===== src/rtl/button_input.sv =====
// Conditions raw active-low buttons into debounced levels plus press/release/event pulses.
// Optional auto-repeat on held buttons is enabled by defining BUTTON_INPUT_AUTO_REPEAT_EN.
module button_input #(
    parameter int N_BTN           = 4,
    parameter int DEBOUNCE_CYCLES = 16000,
    parameter int REPEAT_DELAY    = 4000000,
    parameter int REPEAT_PERIOD   = 1600000,
    parameter int CNT_W           = 23
) (
    input  logic                 _i_clk,
    input  logic                 _i_rst,
    input  logic [N_BTN-1:0]     _i_btn,
    output logic [3*N_BTN-1:0]   __output
);

    localparam logic [CNT_W-1:0] DB_LAST = CNT_W'(DEBOUNCE_CYCLES - 1);

`ifdef BUTTON_INPUT_AUTO_REPEAT_EN
    localparam logic [CNT_W-1:0] RD_LAST = CNT_W'(REPEAT_DELAY - 1);
    localparam logic [CNT_W-1:0] RP_LAST = CNT_W'(REPEAT_PERIOD - 1);

    typedef enum logic [1:0] {
        RPT_IDLE,
        RPT_DELAY,
        RPT_REPEAT
    } rpt_state_t;
`endif

    logic [N_BTN-1:0] sync_a;
    logic [N_BTN-1:0] sync_b;
    logic [N_BTN-1:0] level_v;
    logic [N_BTN-1:0] event_v;
    logic [N_BTN-1:0] release_v;

    // Inversion happens before the synchroniser so everything downstream sees 1 = pressed.
    always_ff @(posedge _i_clk) begin
        if (_i_rst) begin
            sync_a <= '0;
            sync_b <= '0;
        end else begin
            sync_a <= ~_i_btn;
            sync_b <= sync_a;
        end
    end

    for (genvar i = 0; i < N_BTN; i++) begin : g_btn
        logic [CNT_W-1:0] db_cnt;
        logic [CNT_W-1:0] db_cnt_nxt;
        logic             level;
        logic             level_nxt;
        logic             rise;
        logic             fall;
        logic             rpt_fire;
        logic             evt;
        logic             rel;

        always_comb begin
            level_nxt  = level;
            db_cnt_nxt = '0;
            if (sync_b[i] != level) begin
                if (db_cnt == DB_LAST) begin
                    level_nxt = sync_b[i];
                end else begin
                    db_cnt_nxt = db_cnt + 1'b1;
                end
            end
        end

        assign rise = level_nxt & ~level;
        assign fall = level & ~level_nxt;

`ifdef BUTTON_INPUT_AUTO_REPEAT_EN
        rpt_state_t       state;
        rpt_state_t       state_nxt;
        logic [CNT_W-1:0] rpt_cnt;
        logic [CNT_W-1:0] rpt_cnt_nxt;

        always_ff @(posedge _i_clk) begin
            if (_i_rst) begin
                state   <= RPT_IDLE;
                rpt_cnt <= '0;
            end else begin
                state   <= state_nxt;
                rpt_cnt <= rpt_cnt_nxt;
            end
        end

        // Looking at level_nxt lets a release abort the FSM on the very edge the release pulse fires.
        always_comb begin
            state_nxt   = state;
            rpt_cnt_nxt = rpt_cnt;
            rpt_fire    = 1'b0;
            if (!level_nxt) begin
                state_nxt   = RPT_IDLE;
                rpt_cnt_nxt = '0;
            end else begin
                case (state)
                    RPT_IDLE: begin
                        if (rise) begin
                            state_nxt   = RPT_DELAY;
                            rpt_cnt_nxt = '0;
                        end
                    end
                    RPT_DELAY: begin
                        if (rpt_cnt == RD_LAST) begin
                            rpt_fire    = 1'b1;
                            rpt_cnt_nxt = '0;
                            state_nxt   = RPT_REPEAT;
                        end else begin
                            rpt_cnt_nxt = rpt_cnt + 1'b1;
                        end
                    end
                    RPT_REPEAT: begin
                        if (rpt_cnt == RP_LAST) begin
                            rpt_fire    = 1'b1;
                            rpt_cnt_nxt = '0;
                        end else begin
                            rpt_cnt_nxt = rpt_cnt + 1'b1;
                        end
                    end
                    default: begin
                        state_nxt   = RPT_IDLE;
                        rpt_cnt_nxt = '0;
                    end
                endcase
            end
        end
`else
        assign rpt_fire = 1'b0;
`endif

        // Pulses are registered alongside level so they line up with the level transition.
        always_ff @(posedge _i_clk) begin
            if (_i_rst) begin
                db_cnt <= '0;
                level  <= 1'b0;
                evt    <= 1'b0;
                rel    <= 1'b0;
            end else begin
                db_cnt <= db_cnt_nxt;
                level  <= level_nxt;
                evt    <= rise | rpt_fire;
                rel    <= fall;
            end
        end

        assign level_v[i]   = level;
        assign event_v[i]   = evt;
        assign release_v[i] = rel;
    end

    assign __output = {release_v, event_v, level_v};

endmodule


===== config.mk =====
export PLATFORM = ihp-sg13g2
export DESIGN_NAME = button_input
export DESIGN_NICKNAME = d
export VERILOG_FILES = /design/src/rtl/button_input.sv
export SDC_FILE = /design/constraint.sdc
export NUM_CORES = 1
export LEC_CHECK = 0
export BUFFER_PORTS_ARGS = -buffer_cell sg13g2_buf_2
export CELL_PAD_IN_SITES_DETAIL_PLACEMENT = 1
export CELL_PAD_IN_SITES_GLOBAL_PLACEMENT = 1
export CORE_UTILIZATION = 50
export DETAILED_ROUTE_END_ITERATION = 10
export PLACE_DENSITY_LB_ADDON = 0.1
export SYNTH_ARGS = -nofsm -noshare
export SYNTH_HDL_FRONTEND = slang
export SYNTH_SLANG_ARGS = --single-unit

===== constraint.sdc =====
create_clock -name _i_clk -period 1.57 [get_ports _i_clk]
set_input_delay 0.157 -clock _i_clk [delete_from_list [all_inputs] [get_ports _i_clk]]
set_output_delay 0.157 -clock _i_clk [all_outputs]
set_load 0.02 [all_outputs]

==> impl_metrics.yaml, run 1 <==
floorplan:
  num_tap_cells: 0
  core_area_mm2: 0.0211
  initial_core_util_pct: 51.5
  dieHeight_um: 182
  die-area_mm2: 0.0332
  boundaryPins: 18
  rows: 38
  die_x_um: 182
timing:
  slew_headroom_pct: 87.6
  drv_fanout: 1
  hold_violations: 0
  worst_pin_slew_ns: 0.311
  setup_viol: 0
  clock.fmax_mhz: 718
  drv_slew: 0
  fin_crit_sh_pct: 88.8
  rsz0062_at_grt: "false"
  min_period_ns: 1.39
  fin_hold_ws_ns: 0.0502
  worst_clock_skew_ns: 0.00489
  setup_tns_ns: 0
route:
  ant_nets: 0
  vias: 4586
  vias_per_cell: 6.04
  drc_errors: 0
  wl_per_cell_um: 22.5
  metal4RoutedLength_um: 90
  drt-total-wl_mm: 17.1
  wl_metal3_mm: 6.95
  drtPass1Iterations: 4
  wl_metal2_mm: 10.1
  first_iter_violations: 199
clock_tree:
  cts_num_sinks: 112
  cts_resized: 0
  clk_latency_ns: 0.30
  cts_tree: "done"
  htree_levels: 4
  numCtsBuffers: 17
  cts_root_buf: "buf_8"
  cts.clk_slew.worst_paths_ns: 0.03
  clock_path_buffers: 2
synth:
  synth_area_leaders: "dfrbpq_1 (51%), nand4_1 (3.5%), or3_1 (3.4%), o21ai_1 (3.3%), xor2_1 (3.3%)"
  syn_inst: 635
  syn_avg_cell_area_um2: 17.1
  synth_area_mm2: 0.0109
  yosysTopAreaCell: "dfrbpq_1"
  yosys_warnings: 1
  ys_seq_area_share_pct: 50.5
  ys_ff_latch: 112
  synth_top_area_share_pct: 50.5
  synth_cell_types: 35
critical_path:
  reg2reg_depth: 6
  critical_path.max_stage_delay_ns: 0.28
  worst-path-buf-inv: 2
  cp.arrival_ns: 1.57
  crit_path_cell_trace: "and4_1 > nand2_1 > nor4_1 > buf_1 > buf_1 > nor3_1"
  critPathRequiredTime_ns: 1.74
  cpMostUsedCell: "buf_1"
  critical-path-top-delay-family: "simple AND/OR/NAND/NOR gates"
  startpoint_type: "flop"
  critPathKind: "reg -> reg"
  worstSetupEndpointType: "flop"
  crit_fanout: 8
  path_depth: 6
  cp_slowest_cell: "and4_1"
pwr:
  power_leakage_nw: 531
  peakVddDrop_mv: 9.32
  powerDensity_mw_per_mm2: 508
  total_power_mw: 6.26
global_route:
  grt_use_total_pct: 7.35
  antenna_found_initial: 0
  first_global_vias: 4933
  grt_pass1_wl_mm: 29.4
  gr-total-overflow: 0
  grt_max_degree: 17
final_layout:
  seqCellArea_mm2: 0.00549
  multi_input_area_mm2: 0.00459
  n_antenna_cell: 0
  mostFrequentLayoutCells: "dfrbpq_1 (112), tiehi (112), nor2_1 (42), o21ai_1 (40)"
  fill_cells: 1362
  area_delta_synth_final_pct: 13.4
  fin_nets: 767
  final_area_mm2: 0.0123
  final_layout_size_suffix_gt1_share_pct: 7.11
placement:
  gp_congestion: 0.471
  numPortBuffers: 17
  placed_cell_area_mm2: 0.0115
  hpwlAfterDp_mm: 12.9
job:
  drv_cap: 0
hold_path:
  whs_path_depth: 2
  hold_path_class: "in -> reg"
run_status:
  status: "finished, violations left"
  violations: "max-fanout violations"
-- worst reg2reg max path, stage by stage (launching register included) --
cell	delay [ns]
dfrbpq_1	0.22
and4_1	0.28
nand2_1	0.18
nor4_1	0.18
buf_1	0.18
buf_1	0.17
nor3_1	0.07
-- Yosys cell counts --
cell and instances:
a21o_1 7, a21oi_1 35, a221oi_1 10, and2_1 17
and3_1 13, and4_1 12, buf_1 44, buf_16 1
buf_2 12, buf_4 4, buf_8 5, dfrbpq_1 112
inv_1 22, mux2_1 4, nand2_1 26, nand2b_1 6
nand3_1 34, nand3b_1 5, nand4_1 35, nor2_1 42
nor2_2 10, nor2b_1 9, nor3_1 24, nor4_1 19
nor4_2 1, o21ai_1 40, or2_1 1, or2_2 1
or3_1 29, or3_2 1, or4_1 4, or4_2 1
tiehi 1, xnor2_1 23, xor2_1 25
-- layout make-up --
cell class                 count  area share [%]
clock buffer                  17            6.09
inverter                      22           0.973
tie                          112            6.60
timing repair buffer          62            4.45
multi-input combinational    434            37.3
sequential                   112            44.6
-- sequential cells by signal, summed over array words and instances, names as in the netlist --
register	flops
g_btn.level	4
g_btn.evt	4
g_btn.db_cnt	92
sync_a	4
g_btn.rel	4
sync_b	4
-- routing by layer --
| metal | vias to the layer above | track usage (%) | part of all wire, % |
|---|---|---|---|
| Metal3 | 26 | 10.7 | 41 |
| Metal1 | 2447 | - | - |
| Metal2 | 2113 | 19.6 | 59 |
| Metal5 | - | 0 | 0 |
| Metal4 | 0 | 0.0405 | 0.53 |
-- power breakdown --
group	total [mW]	internal, mW	switching (mW)
registers	3.88	3.87	0.00539
clock network	2.30	1.52	0.773
logic	0.0808	0.0225	0.0583
total	6.26	5.42	0.836
-- final timing paths --
path | start | slack, ns | endpoint
setup / recovery | g_btn[1].db_cnt[0] | 0.18 | g_btn[1].db_cnt[10]
hold / removal | _i_rst | 0.05 | g_btn[3].level
setup reg to reg | g_btn[1].db_cnt[0] | 0.18 | g_btn[1].db_cnt[10]
hold reg to reg | sync_a[3] | 0.26 | sync_b[3]
-- cells by family after synthesis --
kind of cell	after synthesis	share of synthesized area, %
AOI/OAI and AO/OA	92	8.42
xor gates and xnor gates	48	6.42
buffers and inverters	88	7.09
DFF	112	50.5
muxes	4	0.669
other	1	0.0669
and+or+nand+nor	290	26.8
-- timing repair --
item,in CTS,in global routing
endpoints found under the setup margin,0,18
endpoints found under the hold margin,4,0
setup buffers,0,4
hold buffers,4,0
-- metrics by stage --
stage | std cells | utilization, % | setup slack [ns]
6_report | 759 | 58.3 | 0.177
5_1_grt | 759 | 58.3 | 0.0648
4_1_cts | 755 | 58.2 | 0.0535
3_5_place_dp | 734 | 54.3 | 0.115
3_3_place_gp | 734 | 54.3 | 0.168
2_1_floorplan | 746 | - | 0.361
Power figures use the tool's default switching activity.
==> run 2, diff against run 1 <==
Settings changed: ABC_AREA set to 1, CORE_UTILIZATION 50 to 49.
==> run 2 against run 1 <==
The run ends with max-fanout violations, negative setup slack unresolved. Register-to-register slack got worse by 0.41 ns. Sequential cell count did not move. Die area fell by 11%. Final cell count rose by 9.5%. Via count fell by 8.1%. Wire length fell by 3.1%. Clock skew rose by 0.0016 ns. Power fell by 12%. Critical endpoint is now g_btn[3].db_cnt[4].
==> impl_metrics.yaml, run 2 <==
run_status:
  status: "finished, violations left"
  violations: "max-fanout violations, negative setup slack"
final_layout:
  area_delta_synth_final_pct: 28.1
  mostFrequentLayoutCell: "tiehi"
  fin_nets: 824
  n_antenna_cell: 0
  largest_reg_flops: 92
  mostFrequentLayoutCells: "tiehi (112), buf_1 (111), dfrbpq_1 (104), nor2_1 (82), inv_1 (78)"
  largest-register: "g_btn.db_cnt"
  final_layout_size_suffix_gt1_share_pct: 17.7
  final_area_mm2: 0.0118
  fin_cells: 831
route:
  drc_errors: 0
  drtPass1Iterations: 4
  wl_per_cell_um: 19.9
  vias: 4216
  first_iter_violations: 201
  ant_nets: 0
  drt-total-wl_mm: 16.6
  vias_per_cell: 5.07
timing:
  drv_slew: 0
  min_period_ns: 1.80
  clock.fmax_mhz: 554
  worst_clock_skew_ns: 0.00647
  drv_fanout: 1
  rsz0062_at_grt: "true"
  setup_viol: 10
  worst_pin_slew_ns: 0.274
  setup_slack_ns: -0.234
  fin_hold_ws_ns: 0.0242
  hold_violations: 0
  fin_crit_sh_pct: 115
  slew_headroom_pct: 89.1
placement:
  placed_cell_area_mm2: 0.0104
  dp_slack_ns: -0.115
  numPortBuffers: 17
  gp_congestion: 0.461
  placedCellCount: 722
  hpwlAfterDp_mm: 10.9
pwr:
  powerDensity_mw_per_mm2: 467
  peakVddDrop_mv: 3.98
  p_clk_share_pct: 28.3
  power_frac_comb_pct: 1.6
  power.share.sequential_pct: 70.1
  power_switching_uw: 751
  intPower_mw: 4.77
  power_leakage_nw: 344
  power_switching_share_pct: 13.6
floorplan:
  initial_core_util_pct: 51.0
  die_x_um: 172
  rows: 35
  dieHeight_um: 172
  boundaryPins: 18
  die-area_mm2: 0.0297
  core_area_mm2: 0.0181
  num_tap_cells: 0
global_route:
  first_global_vias: 4168
  grt_pass1_wl_mm: 24.6
  gr-total-overflow: 0
  grt_use_total_pct: 7.02
  antenna_found_initial: 0
  grt_max_degree: 17
synth:
  synth_top_area_share_pct: 59.4
  yosysMostFrequentCell: "dfrbpq_1"
  ys_seq_area_share_pct: 59.4
  yosys_warnings: 1
  syn_avg_cell_area_um2: 16.1
  ys_ff_latch: 112
  synth_area_mm2: 0.00924
  syn_inst: 573
  synth_cell_types: 24
  synth_area_leaders: "dfrbpq_1 (59%), nor3_1 (7.8%), nor2_1 (7.5%), inv_1 (5.2%), nand2_1 (4.2%)"
  synth_flop_cell: "dfrbpq_1"
  synth_common_cells: "dfrbpq_1 (112), nor2_1 (96), inv_1 (89), nor3_1 (79), nand2_1 (53)"
  yosysTopAreaCell: "dfrbpq_1"
clock_tree:
  numCtsBuffers: 17
  cts_num_sinks: 112
  cts_root_buf: "buf_4"
  clock_path_buffers: 2
  cts.clk_slew.worst_paths_ns: 0.04
  cts_tree: "done"
  htree_levels: 4
  clk_latency_ns: 0.34
job:
  drv_cap: 0
critical_path:
  crit_fanout: 2
  reg2reg_depth: 20
  critPathKind: "reg -> reg"
  cp.arrival_ns: 2.00
  startpoint_type: "flop"
  worstSetupEndpointType: "flop"
  critPathRequiredTime_ns: 1.77
hold_path:
  hold_path_class: "in -> reg"
  whs_path_depth: 2
==> run 2: changes by cell type after synthesis, sizes merged, moves of 14 or more <==
cell | previous run | this run
nor2 | 52 | 98
inv | 22 | 89
xor2 | 25 | 2
and2 | 17 | 2
o21ai | 40 | 9
a21oi | 35 | 19
nand3 | 34 | 15
nand2 | 26 | 59
xnor2 | 23 | 2
nor3 | 24 | 90
or3 | 30 | 0
buf | 66 | 21
nand4 | 35 | 12
nor2b | 9 | 23
==> run 2: routing by layer <==
layer / part of all wire [%] / vias to the layer above / wire length (um) / global-route usage [%]
Metal1: - / 2313 / - / -
Metal2: 65 / 1849 / 10800 / 19.9
Metal5: 0.14 / - / 23 / 0
Metal4: 1.1 / 4 / 183 / 0
Metal3: 34 / 50 / 5590 / 9.35
==> run 2: per-stage QoR <==
step | setup TNS [ns] | utilization, % | power [mW]
4_1_cts | -0.00123 | 61.9 | 5.54
2_1_floorplan | -0.0777 | - | 3.96
3_3_place_gp | 0 | 57.4 | 3.98
3_5_place_dp | -0.437 | 57.4 | 3.98
6_report | -0.695 | 65.4 | 5.52
5_1_grt | -5.07 | 65.4 | 5.68
==> run 2: kinds of logic after synthesis <==
| family | after synthesis | share of synthesized area, % |
|---|---|---|
| buffers and inverters | 110 | 6.89 |
| AND/OR/NAND/NOR | 317 | 30.1 |
| flip-flops | 112 | 59.4 |
| XOR/XNOR | 4 | 0.629 |
| other | 1 | 0.0786 |
| AO/OA/AOI/OAI | 29 | 2.89 |
==> run 2: repair_timing <==
item,4_1_cts,5_1_grt
cloned,0,0
resized for setup,17,66
hold endpoints to repair,4,0
setup buffers,24,56
setup endpoints to repair,32,60
pin swaps,9,30
hold buffers,4,0
==> run 2: critical path: stages, from the launching register on <==
cell and delay [ns]:
dfrbpq_1 0.19, nand2_2 0.06, nor2b_2 0.06, nand2_2 0.07, buf_1 0.09, buf_1 0.08
buf_1 0.07, buf_1 0.07, buf_1 0.07, buf_1 0.08, buf_1 0.09, buf_1 0.08
buf_1 0.08, buf_1 0.08, buf_1 0.08, buf_1 0.08, buf_1 0.06, buf_1 0.06
inv_1 0.05, nor2_1 0.05, nor3_1 0.11
==> run 2: power groups by stage <==
stage | sequential, mW | combinational, mW | clock (mW)
after global routing | 3.87 | 0.101 | 1.72
after floorplan | 3.91 | 0.0477 | 0
after global placement | 3.91 | 0.0629 | 0
after CTS | 3.87 | 0.0708 | 1.60
final | 3.87 | 0.0885 | 1.56
after detailed placement | 3.91 | 0.0646 | 0
==> run 2: worst paths after layout <==
check	from	end	slack (ns)
max	g_btn[3].db_cnt[0]	g_btn[3].db_cnt[4]	-0.23
min	_i_rst	g_btn[2].level	0.02
max reg2reg	g_btn[3].db_cnt[0]	g_btn[3].db_cnt[4]	-0.23
min reg2reg	sync_a[0]	sync_b[0]	0.26
==> run 2: final cells by class <==
cell class	instances	area, um2
Clock buffer	32	501
Fill cell	1247	6270
Inverter	89	512
Multi-Input combinational cell	350	3330
Sequential cell	112	5500
Tie cell	112	813
Timing Repair Buffer	136	1180
==> run 3, diff against run 2 <==
==> constraint.sdc (replaced) <==
create_clock -name _i_clk -period 1.57 [get_ports _i_clk]
set_input_delay 0.0785 -clock _i_clk [delete_from_list [all_inputs] [get_ports _i_clk]]
set_output_delay 0.0785 -clock _i_clk [all_outputs]
set_load 0.02 [all_outputs]
==> run 3 against run 2 <==
Sequential cell count did not move. Largest power group unchanged. Power about the same. The flow still finishes with violations (max-fanout violations, negative setup slack). Clock skew down 0.0024 ns. Sequential share of layout area up 0.80 points. Setup slack improved by 0.11 ns. Wire length down 0.23%. Die area is the same. Highest routed layer is now Metal4. First-iteration DRC count up 2.0%. Non-clock buffer count fell by 19. Via count decreased by 0.31%.
==> impl_metrics.yaml, run 3 (same netlist as run 2, synthesis figures left out) <==
run_status:
  status: "finished, violations left"
  violations: "max-fanout violations, negative setup slack"
placement:
  hpwlAfterDp_mm: 11.2
  dp_slack_ns: -0.162
  gp_congestion: 0.462
  placed_cell_area_mm2: 0.0104
  numPortBuffers: 17
final_layout:
  largest-register: "g_btn.db_cnt"
  largest_reg_flops: 92
  fin_nets: 805
  mostFrequentLayoutCell: "tiehi"
  area_delta_synth_final_pct: 26.0
  mostFrequentLayoutCells: "tiehi (112), dfrbpq_1 (102), buf_1 (92), nor2_1 (84), inv_1 (80)"
  final_area_mm2: 0.0116
  final_layout_size_suffix_gt1_share_pct: 17.7
  n_antenna_cell: 0
critical_path:
  critPathKind: "reg -> reg"
  critPathRequiredTime_ns: 1.78
  cp.arrival_ns: 1.91
  reg2reg_depth: 17
  worstSetupEndpointType: "flop"
  startpoint_type: "flop"
  crit_fanout: 3
pwr:
  peakVddDrop_mv: 7.60
  power_switching_share_pct: 13.7
  intPower_mw: 4.77
  p_clk_share_pct: 28.4
  power_frac_comb_pct: 1.5
  powerDensity_mw_per_mm2: 474
  power.share.sequential_pct: 70.1
  power_leakage_nw: 360
  power_switching_uw: 755
clock_tree:
  cts_tree: "done"
  numCtsBuffers: 17
  clock_path_buffers: 2
  htree_levels: 4
  cts_num_sinks: 112
  cts.clk_slew.worst_paths_ns: 0.04
  clk_latency_ns: 0.34
  cts_root_buf: "buf_4"
floorplan:
  die_x_um: 172
  core_area_mm2: 0.0181
  rows: 35
  boundaryPins: 18
  dieHeight_um: 172
  num_tap_cells: 0
  die-area_mm2: 0.0297
  initial_core_util_pct: 51.0
timing:
  setup_viol: 8
  min_period_ns: 1.70
  drv_slew: 0
  fin_hold_ws_ns: 0.223
  worst_pin_slew_ns: 0.246
  setup_slack_ns: -0.129
  drv_fanout: 1
  hold_violations: 0
  slew_headroom_pct: 90.2
  worst_clock_skew_ns: 0.00409
  fin_crit_sh_pct: 108
  clock.fmax_mhz: 588
  rsz0062_at_grt: "true"
route:
  vias: 4203
  vias_per_cell: 5.18
  first_iter_violations: 205
  ant_nets: 0
  drtPass1Iterations: 4
  drc_errors: 0
  wl_per_cell_um: 20.4
  drt-total-wl_mm: 16.5
global_route:
  grt_max_degree: 17
  grt_pass1_wl_mm: 26.0
  antenna_found_initial: 0
  gr-total-overflow: 0
  first_global_vias: 4282
  grt_use_total_pct: 7.50
hold_path:
  whs_path_depth: 3
  hold_path_class: "in -> reg"
job:
  drv_cap: 0
-- run 3: cell count changes in the layout (fill, tap and decap cells not counted), moves of 3 or more --
cell	delta
buf_1	-19
buf_2	+3
buf_8	-5
nor3_1	-3
nor3_2	+3
-- run 3: repair_timing --
action / 4_1_cts / 5_1_grt
pin swaps: 5 / 25
endpoints found under the hold margin: 6 / 0
endpoints found under the setup margin: 32 / 63
hold buffers: 5 / 0
setup buffers: 22 / 35
resized for setup: 16 / 52
-- run 3: path summary, 6_finish.rpt --
kind | startpoint | to | slack [ns]
max | g_btn[3].db_cnt[1] | g_btn[3].db_cnt[17] | -0.13
min | _i_btn[0] | sync_a[0] | 0.22
max reg2reg | g_btn[3].db_cnt[1] | g_btn[3].db_cnt[17] | -0.13
min reg2reg | sync_a[2] | sync_b[2] | 0.26
-- run 3: cell type report --
type                       count  area, um2
clock buffer                  32        501
fill                        1228       6460
inverter                      89        504
multi-input combinational    350       3340
sequential                   112       5500
tie                          112        813
timing repair buffer         117        978
-- run 3: per-layer routing --
| layer | vias up | wire length [um] | global-route usage [%] | share of wire, % |
|---|---|---|---|---|
| Metal3 | 78 | 5810 | 9.56 | 35 |
| Metal1 | 2272 | - | - | - |
| Metal2 | 1853 | 10300 | 21.7 | 63 |
| Metal4 | 0 | 393 | 0.123 | 2.4 |
| Metal5 | - | 0 | 0 | 0 |
-- run 3: metrics by stage --
step	std cells	setup TNS [ns]	utilization (%)	total power, mW
final	812	-0.490	64.3	5.52
after global routing	812	-2.63	64.3	5.67
after CTS	784	-0.0246	62.1	5.55
after detailed placement	725	-0.958	57.6	3.98
after global placement	725	0	57.6	3.98
after floorplan	684	-0.0777	-	3.96
-- run 3: power by group through the flow --
stage               Clock (mW)  Combinational [mW]  Sequential, mW
finish                    1.57              0.0853            3.87
global placement             0              0.0641            3.91
global route              1.71              0.0987            3.87
detailed placement           0              0.0652            3.92
floorplan                    0              0.0477            3.91
CTS                       1.61              0.0734            3.87
-- run 3: critical path, stage by stage, from the launching register on --
cell	delay (ns)
dfrbpq_2	0.19
nand2_2	0.06
nor2b_2	0.07
nand2_2	0.06
nor2b_2	0.06
nand3_1	0.12
nor2b_2	0.10
nand2_2	0.07
nor2b_2	0.09
nand2_2	0.09
nor2b_2	0.08
nand2_2	0.08
nor2_2	0.09
nand2_2	0.09
buf_1	0.09
nor2_2	0.09
nor2_2	0.06
nor3_2	0.07
